$ cat config.mk
export PLATFORM = ihp-sg13g2
export DESIGN_NAME = float_adder_arbiter
export DESIGN_NICKNAME = d
export VERILOG_FILES = /design/src/rtl/float_adder_arbiter.sv
export SDC_FILE = /design/constraint.sdc
export NUM_CORES = 1
export LEC_CHECK = 0
export BUFFER_PORTS_ARGS = -buffer_cell sg13g2_buf_4
export CAP_MARGIN = 15
export CORE_MARGIN = 30
export CORE_UTILIZATION = 52
export DETAILED_ROUTE_END_ITERATION = 8
export PLACE_DENSITY = 0.71
export SKIP_CTS_REPAIR_TIMING = 1
export SLEW_MARGIN = 20
export SYNTH_ARGS = -nofsm -noshare
export SYNTH_HDL_FRONTEND = slang
export SYNTH_SLANG_ARGS = --single-unit
$ cat constraint.sdc
create_clock -name clk -period 8.4 [get_ports clk]
set_input_delay 1.68 -clock clk [delete_from_list [all_inputs] [get_ports clk]]
set_output_delay 1.68 -clock clk [all_outputs]
set_load 0.01 [all_outputs]
$ cat src/rtl/float_adder_arbiter.sv
// Round-robin front end that shares one combinational FP32 adder among NUM_REQ requesters,
// with an operand stage (S1) feeding a result register (S2) under valid/ready flow control.

module high_level_float_adder (
  input  logic [31:0] a_i,
  input  logic [31:0] b_i,
  output logic [31:0] sum_o
);

  logic        swap, sub, a_nan, b_nan, a_inf, b_inf, found, up;
  logic [31:0] big, sml;
  logic [7:0]  e_big, e_sml, d, exp_field;
  logic [23:0] m_big, m_sml;
  logic [27:0] x_big, x_sml, x_sh, mask, s_raw, s_c, s_n;
  logic [8:0]  exp_c, exp_n, sh9;
  logic [4:0]  lz;
  logic [30:0] rounded;

  always_comb begin
    a_nan = (a_i[30:23] == 8'hff) && (a_i[22:0] != '0);
    b_nan = (b_i[30:23] == 8'hff) && (b_i[22:0] != '0);
    a_inf = (a_i[30:23] == 8'hff) && (a_i[22:0] == '0);
    b_inf = (b_i[30:23] == 8'hff) && (b_i[22:0] == '0);

    swap  = b_i[30:0] > a_i[30:0];
    big   = swap ? b_i : a_i;
    sml   = swap ? a_i : b_i;
    // Subnormals share the exponent of the smallest normal, without the hidden bit.
    e_big = (big[30:23] == '0) ? 8'd1 : big[30:23];
    e_sml = (sml[30:23] == '0) ? 8'd1 : sml[30:23];
    m_big = {|big[30:23], big[22:0]};
    m_sml = {|sml[30:23], sml[22:0]};
    sub   = big[31] ^ sml[31];
    d     = e_big - e_sml;

    x_big = {1'b0, m_big, 3'b000};
    x_sml = {1'b0, m_sml, 3'b000};
    mask  = '0;
    if (d > 8'd27) begin
      x_sh = {27'd0, |m_sml};
    end else begin
      mask = (28'd1 << d[4:0]) - 28'd1;
      x_sh = (x_sml >> d[4:0]) | {27'd0, |(x_sml & mask)};
    end

    s_raw = sub ? (x_big - x_sh) : (x_big + x_sh);
    exp_c = {1'b0, e_big};
    s_c   = s_raw;
    if (s_raw[27]) begin
      s_c   = {1'b0, s_raw[27:1]} | {27'd0, s_raw[0]};
      exp_c = exp_c + 9'd1;
    end

    lz    = 5'd27;
    found = 1'b0;
    for (int i = 26; i >= 0; i--) begin
      if (!found && s_c[i]) begin
        lz    = 5'(26 - i);
        found = 1'b1;
      end
    end
    // Normalisation may not push the exponent below 1; what remains is subnormal.
    sh9   = ({4'd0, lz} > (exp_c - 9'd1)) ? (exp_c - 9'd1) : {4'd0, lz};
    s_n   = s_c << sh9;
    exp_n = exp_c - sh9;

    up        = s_n[2] & (s_n[1] | s_n[0] | s_n[3]);
    exp_field = s_n[26] ? exp_n[7:0] : 8'd0;
    rounded   = {exp_field, s_n[25:3]} + {30'd0, up};

    if (a_nan || b_nan || (a_inf && b_inf && (a_i[31] != b_i[31]))) begin
      sum_o = 32'h7fc0_0000;
    end else if (a_inf) begin
      sum_o = a_i;
    end else if (b_inf) begin
      sum_o = b_i;
    end else if (s_raw == '0) begin
      sum_o = {sub ? 1'b0 : big[31], 31'd0};
    end else if (exp_n >= 9'd255) begin
      sum_o = {big[31], 8'hff, 23'd0};
    end else begin
      sum_o = {big[31], rounded};
    end
  end

endmodule

module float_adder_arbiter #(
  parameter int unsigned NUM_REQ = 4,
  parameter int unsigned ID_W    = (NUM_REQ > 1) ? $clog2(NUM_REQ) : 1,
  parameter int unsigned CNT_W   = 32
) (
  input  logic                  clk,
  input  logic                  rst,
  input  logic [NUM_REQ-1:0]    req_valid,
  input  logic [32*NUM_REQ-1:0] req_a,
  input  logic [32*NUM_REQ-1:0] req_b,
  output logic [NUM_REQ-1:0]    req_ready,
  output logic                  res_valid,
  output logic [31:0]           res_data,
  output logic [ID_W-1:0]       res_id,
  input  logic                  res_ready,
  output logic [CNT_W-1:0]      op_count
);

  logic              s1_valid_q, s1_valid_d;
  logic [31:0]       s1_a_q, s1_a_d, s1_b_q, s1_b_d;
  logic [ID_W-1:0]   s1_id_q, s1_id_d;
  logic [ID_W-1:0]   ptr_q, ptr_d;
  logic              res_valid_q, res_valid_d;
  logic [31:0]       res_data_q, res_data_d;
  logic [ID_W-1:0]   res_id_q, res_id_d;
  logic [CNT_W-1:0]  op_count_q, op_count_d;

  logic              s1_adv, s1_acc, gnt_any, gnt;
  logic [ID_W-1:0]   gnt_idx;
  logic [31:0]       idx;
  logic [31:0]       sum;

  high_level_float_adder u_adder (
    .a_i  (s1_a_q),
    .b_i  (s1_b_q),
    .sum_o(sum)
  );

  assign s1_adv = s1_valid_q && (!res_valid_q || res_ready);
  assign s1_acc = !s1_valid_q || s1_adv;

  // Circular search starting at the round-robin pointer.
  always_comb begin
    gnt_any = 1'b0;
    gnt_idx = '0;
    idx     = '0;
    for (int unsigned k = 0; k < NUM_REQ; k++) begin
      idx = (32'(ptr_q) + k) % NUM_REQ;
      if (!gnt_any && req_valid[ID_W'(idx)]) begin
        gnt_any = 1'b1;
        gnt_idx = ID_W'(idx);
      end
    end
    gnt       = gnt_any && s1_acc && !rst;
    req_ready = gnt ? (NUM_REQ'(1) << gnt_idx) : '0;
  end

  always_comb begin
    s1_valid_d  = s1_valid_q;
    s1_a_d      = s1_a_q;
    s1_b_d      = s1_b_q;
    s1_id_d     = s1_id_q;
    ptr_d       = ptr_q;
    res_valid_d = res_valid_q;
    res_data_d  = res_data_q;
    res_id_d    = res_id_q;
    op_count_d  = op_count_q + {{(CNT_W-1){1'b0}}, res_valid_q && res_ready};

    if (gnt) begin
      s1_valid_d = 1'b1;
      s1_a_d     = req_a[32*gnt_idx +: 32];
      s1_b_d     = req_b[32*gnt_idx +: 32];
      s1_id_d    = gnt_idx;
      ptr_d      = (gnt_idx == ID_W'(NUM_REQ - 1)) ? '0 : gnt_idx + ID_W'(1);
    end else if (s1_adv) begin
      s1_valid_d = 1'b0;
    end

    if (s1_adv) begin
      res_valid_d = 1'b1;
      res_data_d  = sum;
      res_id_d    = s1_id_q;
    end else if (res_valid_q && res_ready) begin
      res_valid_d = 1'b0;
    end
  end

  always_ff @(posedge clk) begin
    if (rst) begin
      s1_valid_q  <= 1'b0;
      s1_a_q      <= '0;
      s1_b_q      <= '0;
      s1_id_q     <= '0;
      ptr_q       <= '0;
      res_valid_q <= 1'b0;
      res_data_q  <= '0;
      res_id_q    <= '0;
      op_count_q  <= '0;
    end else begin
      s1_valid_q  <= s1_valid_d;
      s1_a_q      <= s1_a_d;
      s1_b_q      <= s1_b_d;
      s1_id_q     <= s1_id_d;
      ptr_q       <= ptr_d;
      res_valid_q <= res_valid_d;
      res_data_q  <= res_data_d;
      res_id_q    <= res_id_d;
      op_count_q  <= op_count_d;
    end
  end

  assign res_valid = res_valid_q;
  assign res_data  = res_data_q;
  assign res_id    = res_id_q;
  assign op_count  = op_count_q;

endmodule

==> results_dict.tcl, run 1 <==
set metrics [dict create \
    outcome "finished with violations" \
    violations "max-fanout violations" \
    pwr-share-seq_pct 12.5 \
    comb_power_share_pct 74.3 \
    grt_use_total_pct 14.0 \
    final_common_cell "buf_1" \
    worstSetupPathType "flop to flop" \
    htree_levels 5 \
    dp_hpwl_um 111000 \
    core_um2 80700 \
    period_minus_slack_ns 8.12 \
    fmax_mhz 123 \
    wire_per_inst_um 33.1 \
    yosysWarnings 1 \
    drv_cap 0 \
    grt_overflow 0 \
    start_util_pct 52.3 \
    power.share.switching_pct 48.6 \
    worst_setup_path_start_kind "flop" \
    grt.busiest_layer "Metal2" \
    rows 75 \
    grt_max_degree 17 \
    p_per_area_nw_per_um2 173 \
    drv_fanout 1 \
    port_buffers 333 \
    grt_pass1_wl_um 194000 \
    clk_pin_slew_ns 0.02 \
    dr_total_vias 27928 \
    synthCells 3321 \
    ios 334 \
    dieWidth_um 345 \
    antenna_cells 0 \
    fp.dieH_um 345 \
    grt_util_metal2_pct 31.7 \
    antenna_found_initial 0 \
    vdd_drop_max_mv 6.30 \
    synth_seq_area_share_pct 15.8 \
    holdWs_ns 0.294 \
    grt_pass1_vias 26897 \
    via_per_inst 7.06 \
    layout_common_cells "502 x buf_1, 346 x buf_4, 291 x nand2_1" \
    use_metal4_pct 1.96 \
    fin_util_pct 61.5 \
    setup_violations 0 \
    final_nets 4212 \
    required_ns 8.57 \
    clkLatencyLatePin_ns 0.31 \
    wl_um 131000 \
    crit_path_top_delay_cell "dfrbpq_1" \
    hold_class "flop to flop" \
    synth.avg_cell_area_um2 12.7 \
    drc 0 \
    leakage_uw 2.26 \
    dr.first_iter.drc_count 2608 \
    cpPeakStageDelay_ns 0.30 \
    cts_root_buf "buf_16" \
    nWellTaps 0 \
    syn_area_um2 42200 \
    crit_fanout 8 \
    drt.antenna.violating_nets 0 \
    internal_power_uw 4420 \
    finalHoldViolCount 0 \
    cts_tree "built" \
    dieArea_um2 119000 \
    crit_path_end_kind "flop" \
    drive_above_1_share_pct 14.5 \
    numClockSinks 136 \
    globalplace.congestion 0.679 \
    relSlewSlack_pct 75.1 \
    worst_pin_slew_ns 0.626 \
    fin_crit_sh_pct 96.7 \
    pwr-share-clk_pct 13.2 \
    clock_skew_ns 0.0238 \
    clockBufferDepth 3 \
    cts-buffers-inserted 49 \
    yosys.cell_types.count 42 \
    dr.pass1.iters 5 \
    timing.final.max_slew_violations 0 \
    grt_util_metal3_pct 23.0 \
    arrival_ns 8.29 \
    ys_ff_latch 136 \
    syn2layout_area_growth_pct 17.5 \
    switchingPower_uw 4170 \
]
[layout make-up]
type | count | area, um2
Tie cell | 136 | 987
Sequential cell | 136 | 6660
Inverter | 95 | 521
Clock inverter | 8 | 43.5
Timing Repair Buffer | 929 | 9590
Clock buffer | 49 | 2220
Fill cell | 4360 | 31100
Multi-Input combinational cell | 2602 | 29600
[logic make-up after synthesis]
logic type | Yosys count | synth area share [%]
DFF | 136 | 15.8
buffers and inverters | 582 | 14.5
AOI/OAI and AO/OA | 853 | 21.6
and+or+nand+nor | 1422 | 30.7
other | 1 | 0.0172
xor gates and xnor gates | 140 | 4.81
muxes | 187 | 12.6
[stage by stage]
stage | total power, uW | worst slack, ns | instance area, um2 | setup TNS [ns] | std cells
3_5_place_dp | 7110 | 0.110 | 46700 | 0 | 3842
3_3_place_gp | 7010 | 0.211 | 46700 | 0 | 3842
6_report | 8590 | 0.279 | 49600 | 0 | 3955
4_1_cts | 8290 | 0.0764 | 49000 | 0 | 3899
2_1_floorplan | 5860 | 1.19 | 43200 | 0 | 3456
5_1_grt | 9090 | -0.0353 | 49600 | -0.0880 | 3955
[final timing paths]
check                               to  cells after the start  slack (ns)               startpoint
min             res_id[0]$_SDFFE_PP0P_                      2        0.29  s1_id_q[0]$_SDFFE_PP0P_
max reg2reg  res_data[27]$_SDFFE_PP0P_                     50        0.28  s1_a_q[17]$_SDFFE_PP0P_
min reg2reg     res_id[0]$_SDFFE_PP0P_                      2        0.29  s1_id_q[0]$_SDFFE_PP0P_
max          res_data[27]$_SDFFE_PP0P_                     50        0.28  s1_a_q[17]$_SDFFE_PP0P_
[cells in the mapped netlist]
cell	number	share of area [%]
nand2_1	295	5.1
o21ai_1	274	5.9
nor2_1	272	4.7
a21oi_1	234	5.0
buf_1	197	3.4
a21o_1	152	4.6
nor3_1	138	3.0
nand3_1	137	2.9
dfrbpq_1	136	16
a221oi_1	119	4.1
buf_2	117	2.5
buf_4	113	3.9
nand2b_1	109	2.3
xnor2_1	98	3.4
and2_1	97	2.1
mux4_1	96	8.7
inv_1	93	1.2
mux2_1	91	3.9
nand4_1	71	1.8
a22oi_1	62	1.6
buf_8	58	3.2
nor4_1	53	1.4
xor2_1	42	1.4
or2_1	41	0.88
nor2b_1	36	0.77
or4_1	31	1.1
or3_1	28	0.84
and3_1	27	0.81
nand3b_1	16	0.48
nor3_2	16	0.62
nor4_2	16	0.83
and4_1	15	0.52
a21oi_2	11	0.38
nand2_2	9	0.23
nor2_2	9	0.23
and3_2	4	0.12
buf_16	2	0.21
inv_2	2	0.034
a21o_2	1	0.034
nand2b_2	1	0.034
nor2b_2	1	0.030
tiehi	1	0.017
[flip-flops by register name, summed over array words and instances, names as in the netlist]
signal and count:
res_id 2, res_valid 1, ptr_q 2, s1_valid_q 1, s1_id_q 2, s1_a_q 32, op_count 32, res_data 32
s1_b_q 32
[per-layer routing]
layer / wire length (um) / share of wire, % / up-vias
Metal5: 1490 / 1.1 / -
Metal1: - / - / 13096
Metal2: 56000 / 43 / 12830
Metal3: 59800 / 46 / 1907
Metal4: 13700 / 10 / 95
[worst max-delay path: cells and delay by family, from the launching register on]
family	cells	cell delay (ns)
buf+inv	13	1.65
mux	3	0.66
flops	1	0.30
simple gates	18	2.66
compound gates	14	2.48
xor+xnor	2	0.21
[power by group through the flow]
stage	registers (uW)	clock network (uW)	logic, uW
5_1_grt	1080	1180	6830
3_5_place_dp	1080	0	6030
3_3_place_gp	1080	0	5930
4_1_cts	1070	1140	6070
2_1_floorplan	1040	0	4820
6_report	1070	1130	6380
Power figures use the tool's default switching activity.
==> inputs of run 2 (changes only) <==
--- a/config.mk
+++ b/config.mk
@@ -10,6 +10,7 @@
 export CORE_MARGIN = 30
 export CORE_UTILIZATION = 52
 export DETAILED_ROUTE_END_ITERATION = 8
+export MAX_ROUTING_LAYER = Metal4
 export PLACE_DENSITY = 0.71
 export SKIP_CTS_REPAIR_TIMING = 1
 export SLEW_MARGIN = 20
==> constraint.sdc (replaced) <==
create_clock -name clk -period 9 [get_ports clk]
set_input_delay 1.8 -clock clk [delete_from_list [all_inputs] [get_ports clk]]
set_output_delay 1.8 -clock clk [all_outputs]
set_load 0.01 [all_outputs]
==> run 2 against run 1 <==
The flow still finishes with violations (max-fanout violations); routed wire length about the same; cell count decreased by 5.4%; core utilization decreased by 2.4 points; sequential share of layout area increased by 0.55 points; via count decreased by 2.0%; critical path depth decreased by 2; worst setup slack improved by 0.045 ns; die area unchanged; count of clock-buffer cells in the layout unchanged; sequential power decreased by 6%; fmax decreased by 6.4%.
==> results_dict.tcl, run 2 (same netlist as run 1, synthesis figures left out) <==
set metrics [dict create \
    layout_common_cells "351 x buf_1, 338 x buf_4, 294 x nand2_1" \
    setup_violations 0 \
    grt_pass1_wl_um 192000 \
    clockBufferDepth 3 \
    wl_metal3_um 61000 \
    pre_cts_ws_ns -0.0241 \
    nWellTaps 0 \
    wl_metal2_um 56800 \
    fill_cells 4482 \
    finalHoldViolCount 0 \
    via_per_inst 7.32 \
    drv_cap 0 \
    final_nets 3998 \
    antenna_cells 0 \
    cts_tree "built" \
    core_um2 80700 \
    fp.dieH_um 345 \
    dp_hpwl_um 111000 \
    hold_class "flop to flop" \
    grt_max_degree 17 \
    leakage_uw 2.36 \
    p_per_area_nw_per_um2 161 \
    cts_root_buf "buf_16" \
    wire_per_inst_um 35.0 \
    drive_above_1_share_pct 13.2 \
    start_util_pct 52.3 \
    cpPeakStageDelay_ns 0.41 \
    clock_skew_ns 0.0210 \
    period_minus_slack_ns 8.68 \
    drt.antenna.violating_nets 0 \
    clkLatencyLatePin_ns 0.30 \
    wl_um 131000 \
    dr_wl_metal4_um 13100 \
    rows 75 \
    r2r_slack_ns 0.32 \
    worst_setup_path_start_kind "flop" \
    numClockSinks 136 \
    worst_pin_slew_ns 0.524 \
    hold_depth 2 \
    syn2layout_area_growth_pct 12.8 \
    violations "max-fanout violations" \
    grt_overflow 0 \
    drv_fanout 1 \
    cp_common_cell "buf_1" \
    crit_fanout 7 \
    final_area_um2 47600 \
    dr.first_iter.drc_count 2581 \
    globalplace.congestion 0.842 \
    dr_total_vias 27371 \
    relSlewSlack_pct 79.1 \
    grt_use_total_pct 19.2 \
    drc 0 \
    required_ns 9.18 \
    worstSetupPathType "flop to flop" \
    crit_path_end_kind "flop" \
    dr.pass1.iters 7 \
    vdd_drop_max_mv 4.58 \
    htree_levels 5 \
    ios 334 \
    dieWidth_um 345 \
    final_common_cell "buf_1" \
    clk_pin_slew_ns 0.02 \
    outcome "finished with violations" \
    place_area_um2 44900 \
    cts-buffers-inserted 49 \
    crit_path_top_delay_cell "a22oi_1" \
    r2r_cells 48 \
    grt_pass1_vias 25942 \
    arrival_ns 8.86 \
    fmax_mhz 115 \
    dieArea_um2 119000 \
    port_buffers 333 \
    fin_ws_ns 0.324 \
    timing.final.max_slew_violations 0 \
    fin_crit_sh_pct 96.4 \
    antenna_found_initial 0 \
]
## run 2: cell count changes in the layout (fill, tap and decap cells not counted), sizes merged
cell  delta
buf    -214
## run 2: path summary, 6_finish.rpt
| kind | startpoint | end |
|---|---|---|
| worst max-delay path | s1_b_q[24]$_SDFFE_PP0P_ | res_data[30]$_SDFFE_PP0P_ |
| worst min-delay path | res_data[15]$_SDFFE_PP0P_ | res_data[15]$_SDFFE_PP0P_ |
| worst max register to register | s1_b_q[24]$_SDFFE_PP0P_ | res_data[30]$_SDFFE_PP0P_ |
| worst min register to register | res_data[15]$_SDFFE_PP0P_ | res_data[15]$_SDFFE_PP0P_ |
## run 2: metal layers
metal	part of all wire [%]	global-route usage, %	vias up
Metal5	0	-	-
Metal4	10	1.15	0
Metal3	47	23.1	1941
Metal2	43	32.3	12758
Metal1	-	-	12672
## run 2: metrics by stage
stage	setup TNS, ns	hold WS [ns]	instances	util [%]	total power, uW
detailed placement	-0.0461	0.293	3636	55.6	6290
CTS	-0.0600	0.298	3693	58.4	7390
global route	-0.0690	0.310	3741	59.0	8060
global placement	0	0.289	3636	55.6	6200
finish	0	0.296	3741	59.0	7660
floorplan	0	0.269	3456	-	5470
## run 2: critical path, delay by kind of cell, from the launching register on
family	cells	cell delay, ns
simple gates	18	3.32
compound gates	13	2.22
buf+inv	10	1.44
mux	6	1.18
flops	1	0.21
xor+xnor	1	0.16
## run 2: area by class of cell
class | instances | area, um2 | area share (%)
clock buffers | 49 | 2220 | 4.67
clock inverters | 8 | 43.5 | 0.0914
inverters | 95 | 521 | 1.09
multi-input cells | 2602 | 29500 | 61.9
flip-flops and latches | 136 | 6660 | 14.0
tie cells | 136 | 987 | 2.07
repair buffers | 715 | 7700 | 16.2
## run 2: power by group
part / total [uW] / switching (uW) / internal (uW)
combinational: 5590 / 3480 / 2110
sequential: 1010 / 67.0 / 939
clock: 1060 / 269 / 790
==> inputs of run 3 (changes only) <==
--- a/config.mk
+++ b/config.mk
@@ -5,13 +5,13 @@
 export SDC_FILE = /design/constraint.sdc
 export NUM_CORES = 1
 export LEC_CHECK = 0
-export BUFFER_PORTS_ARGS = -buffer_cell sg13g2_buf_4
 export CAP_MARGIN = 15
 export CORE_MARGIN = 30
 export CORE_UTILIZATION = 52
 export DETAILED_ROUTE_END_ITERATION = 8
+export DONT_BUFFER_PORTS = 1
 export MAX_ROUTING_LAYER = Metal4
-export PLACE_DENSITY = 0.71
+export PLACE_DENSITY = 0.66
 export SKIP_CTS_REPAIR_TIMING = 1
 export SLEW_MARGIN = 20
 export SYNTH_ARGS = -nofsm -noshare
==> run 3 against run 2 <==
The flow still finishes with violations (max-fanout violations); design area decreased by 9.5%; die area unchanged; core utilization is 5.6 points lower; via count shrank 5.4%; cell count is 8.3% lower; register-to-register slack improved by 0.15 ns; clock power is essentially flat; routed wire length is 5.7% lower; clock skew is 0.0063 ns lower; worst hold slack gained 0.0025 ns; sequential cell count did not move; sequential share of layout area increased by 1.5 points; critical endpoint is now res_data[27]$_SDFFE_PP0P_; largest cell class unchanged; largest power group unchanged.
==> results_dict.tcl, run 3 (same netlist as run 1, synthesis figures left out) <==
set metrics [dict create \
    clockBufferDepth 3 \
    htree_levels 5 \
    grt_use_total_pct 18.0 \
    port_buffers 0 \
    cts_root_buf "buf_16" \
    dr_total_vias 25902 \
    r2r-end "res_data[27]$_SDFFE_PP0P_" \
    final_cells 3429 \
    fp.dieH_um 345 \
    worst_pin_slew_ns 0.528 \
    drv_cap 0 \
    dp.cells 3304 \
    cts-buffers-inserted 49 \
    clock_skew_ns 0.0148 \
    start_util_pct 52.3 \
    pre_cts_ws_ns -0.0138 \
    final_nets 3686 \
    final_common_cell "buf_1" \
    ios 334 \
    fin_ws_ns 0.470 \
    drt.antenna.violating_nets 0 \
    worstSetupPathType "flop to flop" \
    worst_setup_path_start_kind "flop" \
    clk_pin_slew_ns 0.02 \
    arrival_ns 8.68 \
    power.share.switching_pct 49.9 \
    outcome "finished with violations" \
    wl_um 123000 \
    globalplace.congestion 0.897 \
    violations "max-fanout violations" \
    pwr-share-seq_pct 13.4 \
    cpPeakStageDelay_ns 0.31 \
    hold_class "flop to flop" \
    internal_power_uw 3830 \
    crit_path_end_kind "flop" \
    leakage_uw 2.54 \
    grt_max_degree 139 \
    clkLatencyLatePin_ns 0.30 \
    drive_above_1_share_pct 5.40 \
    vdd_drop_max_mv 5.49 \
    numClockSinks 136 \
    endpoint "res_data[27]$_SDFFE_PP0P_" \
    required_ns 9.15 \
    nWellTaps 0 \
    critPathLaunch "s1_b_q[24]$_SDFFE_PP0P_" \
    drc 0 \
    crit_fanout 8 \
    wire_per_inst_um 36.0 \
    relSlewSlack_pct 78.9 \
    r2r_cells 52 \
    drv_fanout 1 \
    dr.first_iter.drc_count 2318 \
    switchingPower_uw 3810 \
    finalHoldViolCount 0 \
    layout_common_cells "356 x buf_1, 293 x nand2_1, 274 x o21ai_1" \
    rows 75 \
    dr.pass1.iters 5 \
    via_per_inst 7.55 \
    dp_hpwl_um 104000 \
    syn2layout_area_growth_pct 2.08 \
    comb_power_share_pct 72.6 \
    grt_pass1_wl_um 179000 \
    fin_crit_sh_pct 94.8 \
    antenna_found_initial 0 \
    hold_depth 2 \
    cp_common_cell "buf_1" \
    crit_path_top_delay_cell "or4_1" \
    fmax_mhz 117 \
    setup_violations 0 \
    core_um2 80700 \
    period_minus_slack_ns 8.53 \
    timing.final.max_slew_violations 0 \
    reg2reg_from "s1_b_q[24]$_SDFFE_PP0P_" \
    grt_pass1_vias 24417 \
    dieArea_um2 119000 \
    pwr-share-clk_pct 14.0 \
    p_per_area_nw_per_um2 177 \
    cts_tree "built" \
    antenna_cells 0 \
    dieWidth_um 345 \
    grt_overflow 0 \
    r2r_slack_ns 0.47 \
]
run 3: cell count changes in the layout (fill, tap and decap cells not counted), moves of 2 or more:
cell,before,now
a21oi_1,231,227
buf_8,1,3
buf_1,351,356
nor2_1,269,267
nor2_2,12,14
a21oi_2,14,18
nor4_1,52,50
buf_2,25,38
nor4_2,17,19
buf_4,338,5
run 3: metal layers:
layer | routed length [um] | part of all wire, % | up-vias | track usage [%]
Metal1 | - | - | 12044 | -
Metal2 | 52400 | 43 | 12060 | 29.5
Metal3 | 58000 | 47 | 1798 | 21.9
Metal4 | 12900 | 10 | 0 | 1.62
Metal5 | 0 | 0 | - | -
run 3: how the worst min path moves through the flow:
stage | slack [ns] | endpoint | from
4_1_cts | 0.30 | s1_id_q[0]$_SDFFE_PP0P_ | s1_id_q[0]$_SDFFE_PP0P_
6_report | 0.30 | s1_a_q[20]$_SDFFE_PP0P_ | s1_a_q[20]$_SDFFE_PP0P_
2_1_floorplan | 0.27 | res_id[1]$_SDFFE_PP0P_ | s1_id_q[1]$_SDFFE_PP0P_
3_3_place_gp | 0.29 | s1_a_q[20]$_SDFFE_PP0P_ | s1_a_q[20]$_SDFFE_PP0P_
3_5_place_dp | 0.29 | s1_id_q[0]$_SDFFE_PP0P_ | s1_id_q[0]$_SDFFE_PP0P_
5_1_grt | 0.32 | s1_id_q[0]$_SDFFE_PP0P_ | s1_id_q[0]$_SDFFE_PP0P_
run 3: cell type report:
class	count	area, um2
Multi-Input combinational cell	2602	29500
Clock buffer	49	2220
Clock inverter	8	43.5
Sequential cell	136	6660
Tie cell	136	987
Fill cell	4795	37600
Timing Repair Buffer	403	3120
Inverter	95	521
run 3: worst max-delay path: cells and delay by family, from the launching register on:
kind,cells,cell delay (ns)
buffers and inverters,15,2.36
XOR/XNOR,2,0.29
AND/OR/NAND/NOR,16,2.28
AO/OA/AOI/OAI,15,2.53
multiplexers,4,0.68
flip-flops,1,0.25
run 3: metrics by stage:
stage / TNS [ns] / instance area, um2 / hold WS [ns] / total power [uW] / utilization (%)
finish: 0 / 43100 / 0.298 / 7650 / 53.4
global route: -0.0686 / 43100 / 0.321 / 8080 / 53.4
CTS: -0.0472 / 42400 / 0.300 / 7340 / 52.5
detailed placement: -0.0138 / 40100 / 0.294 / 6240 / 49.7
global placement: 0 / 40100 / 0.291 / 6160 / 49.7
floorplan: 0 / 43200 / 0.269 / 5470 / -
run 3: power groups by stage:
stage / Combinational, uW / Sequential, uW / Clock (uW)
after global placement: 5140 / 1030 / 0
after CTS: 5240 / 1020 / 1080
after detailed placement: 5210 / 1030 / 0
after floorplan: 4500 / 969 / 0
final: 5550 / 1020 / 1070
after global routing: 5940 / 1030 / 1110
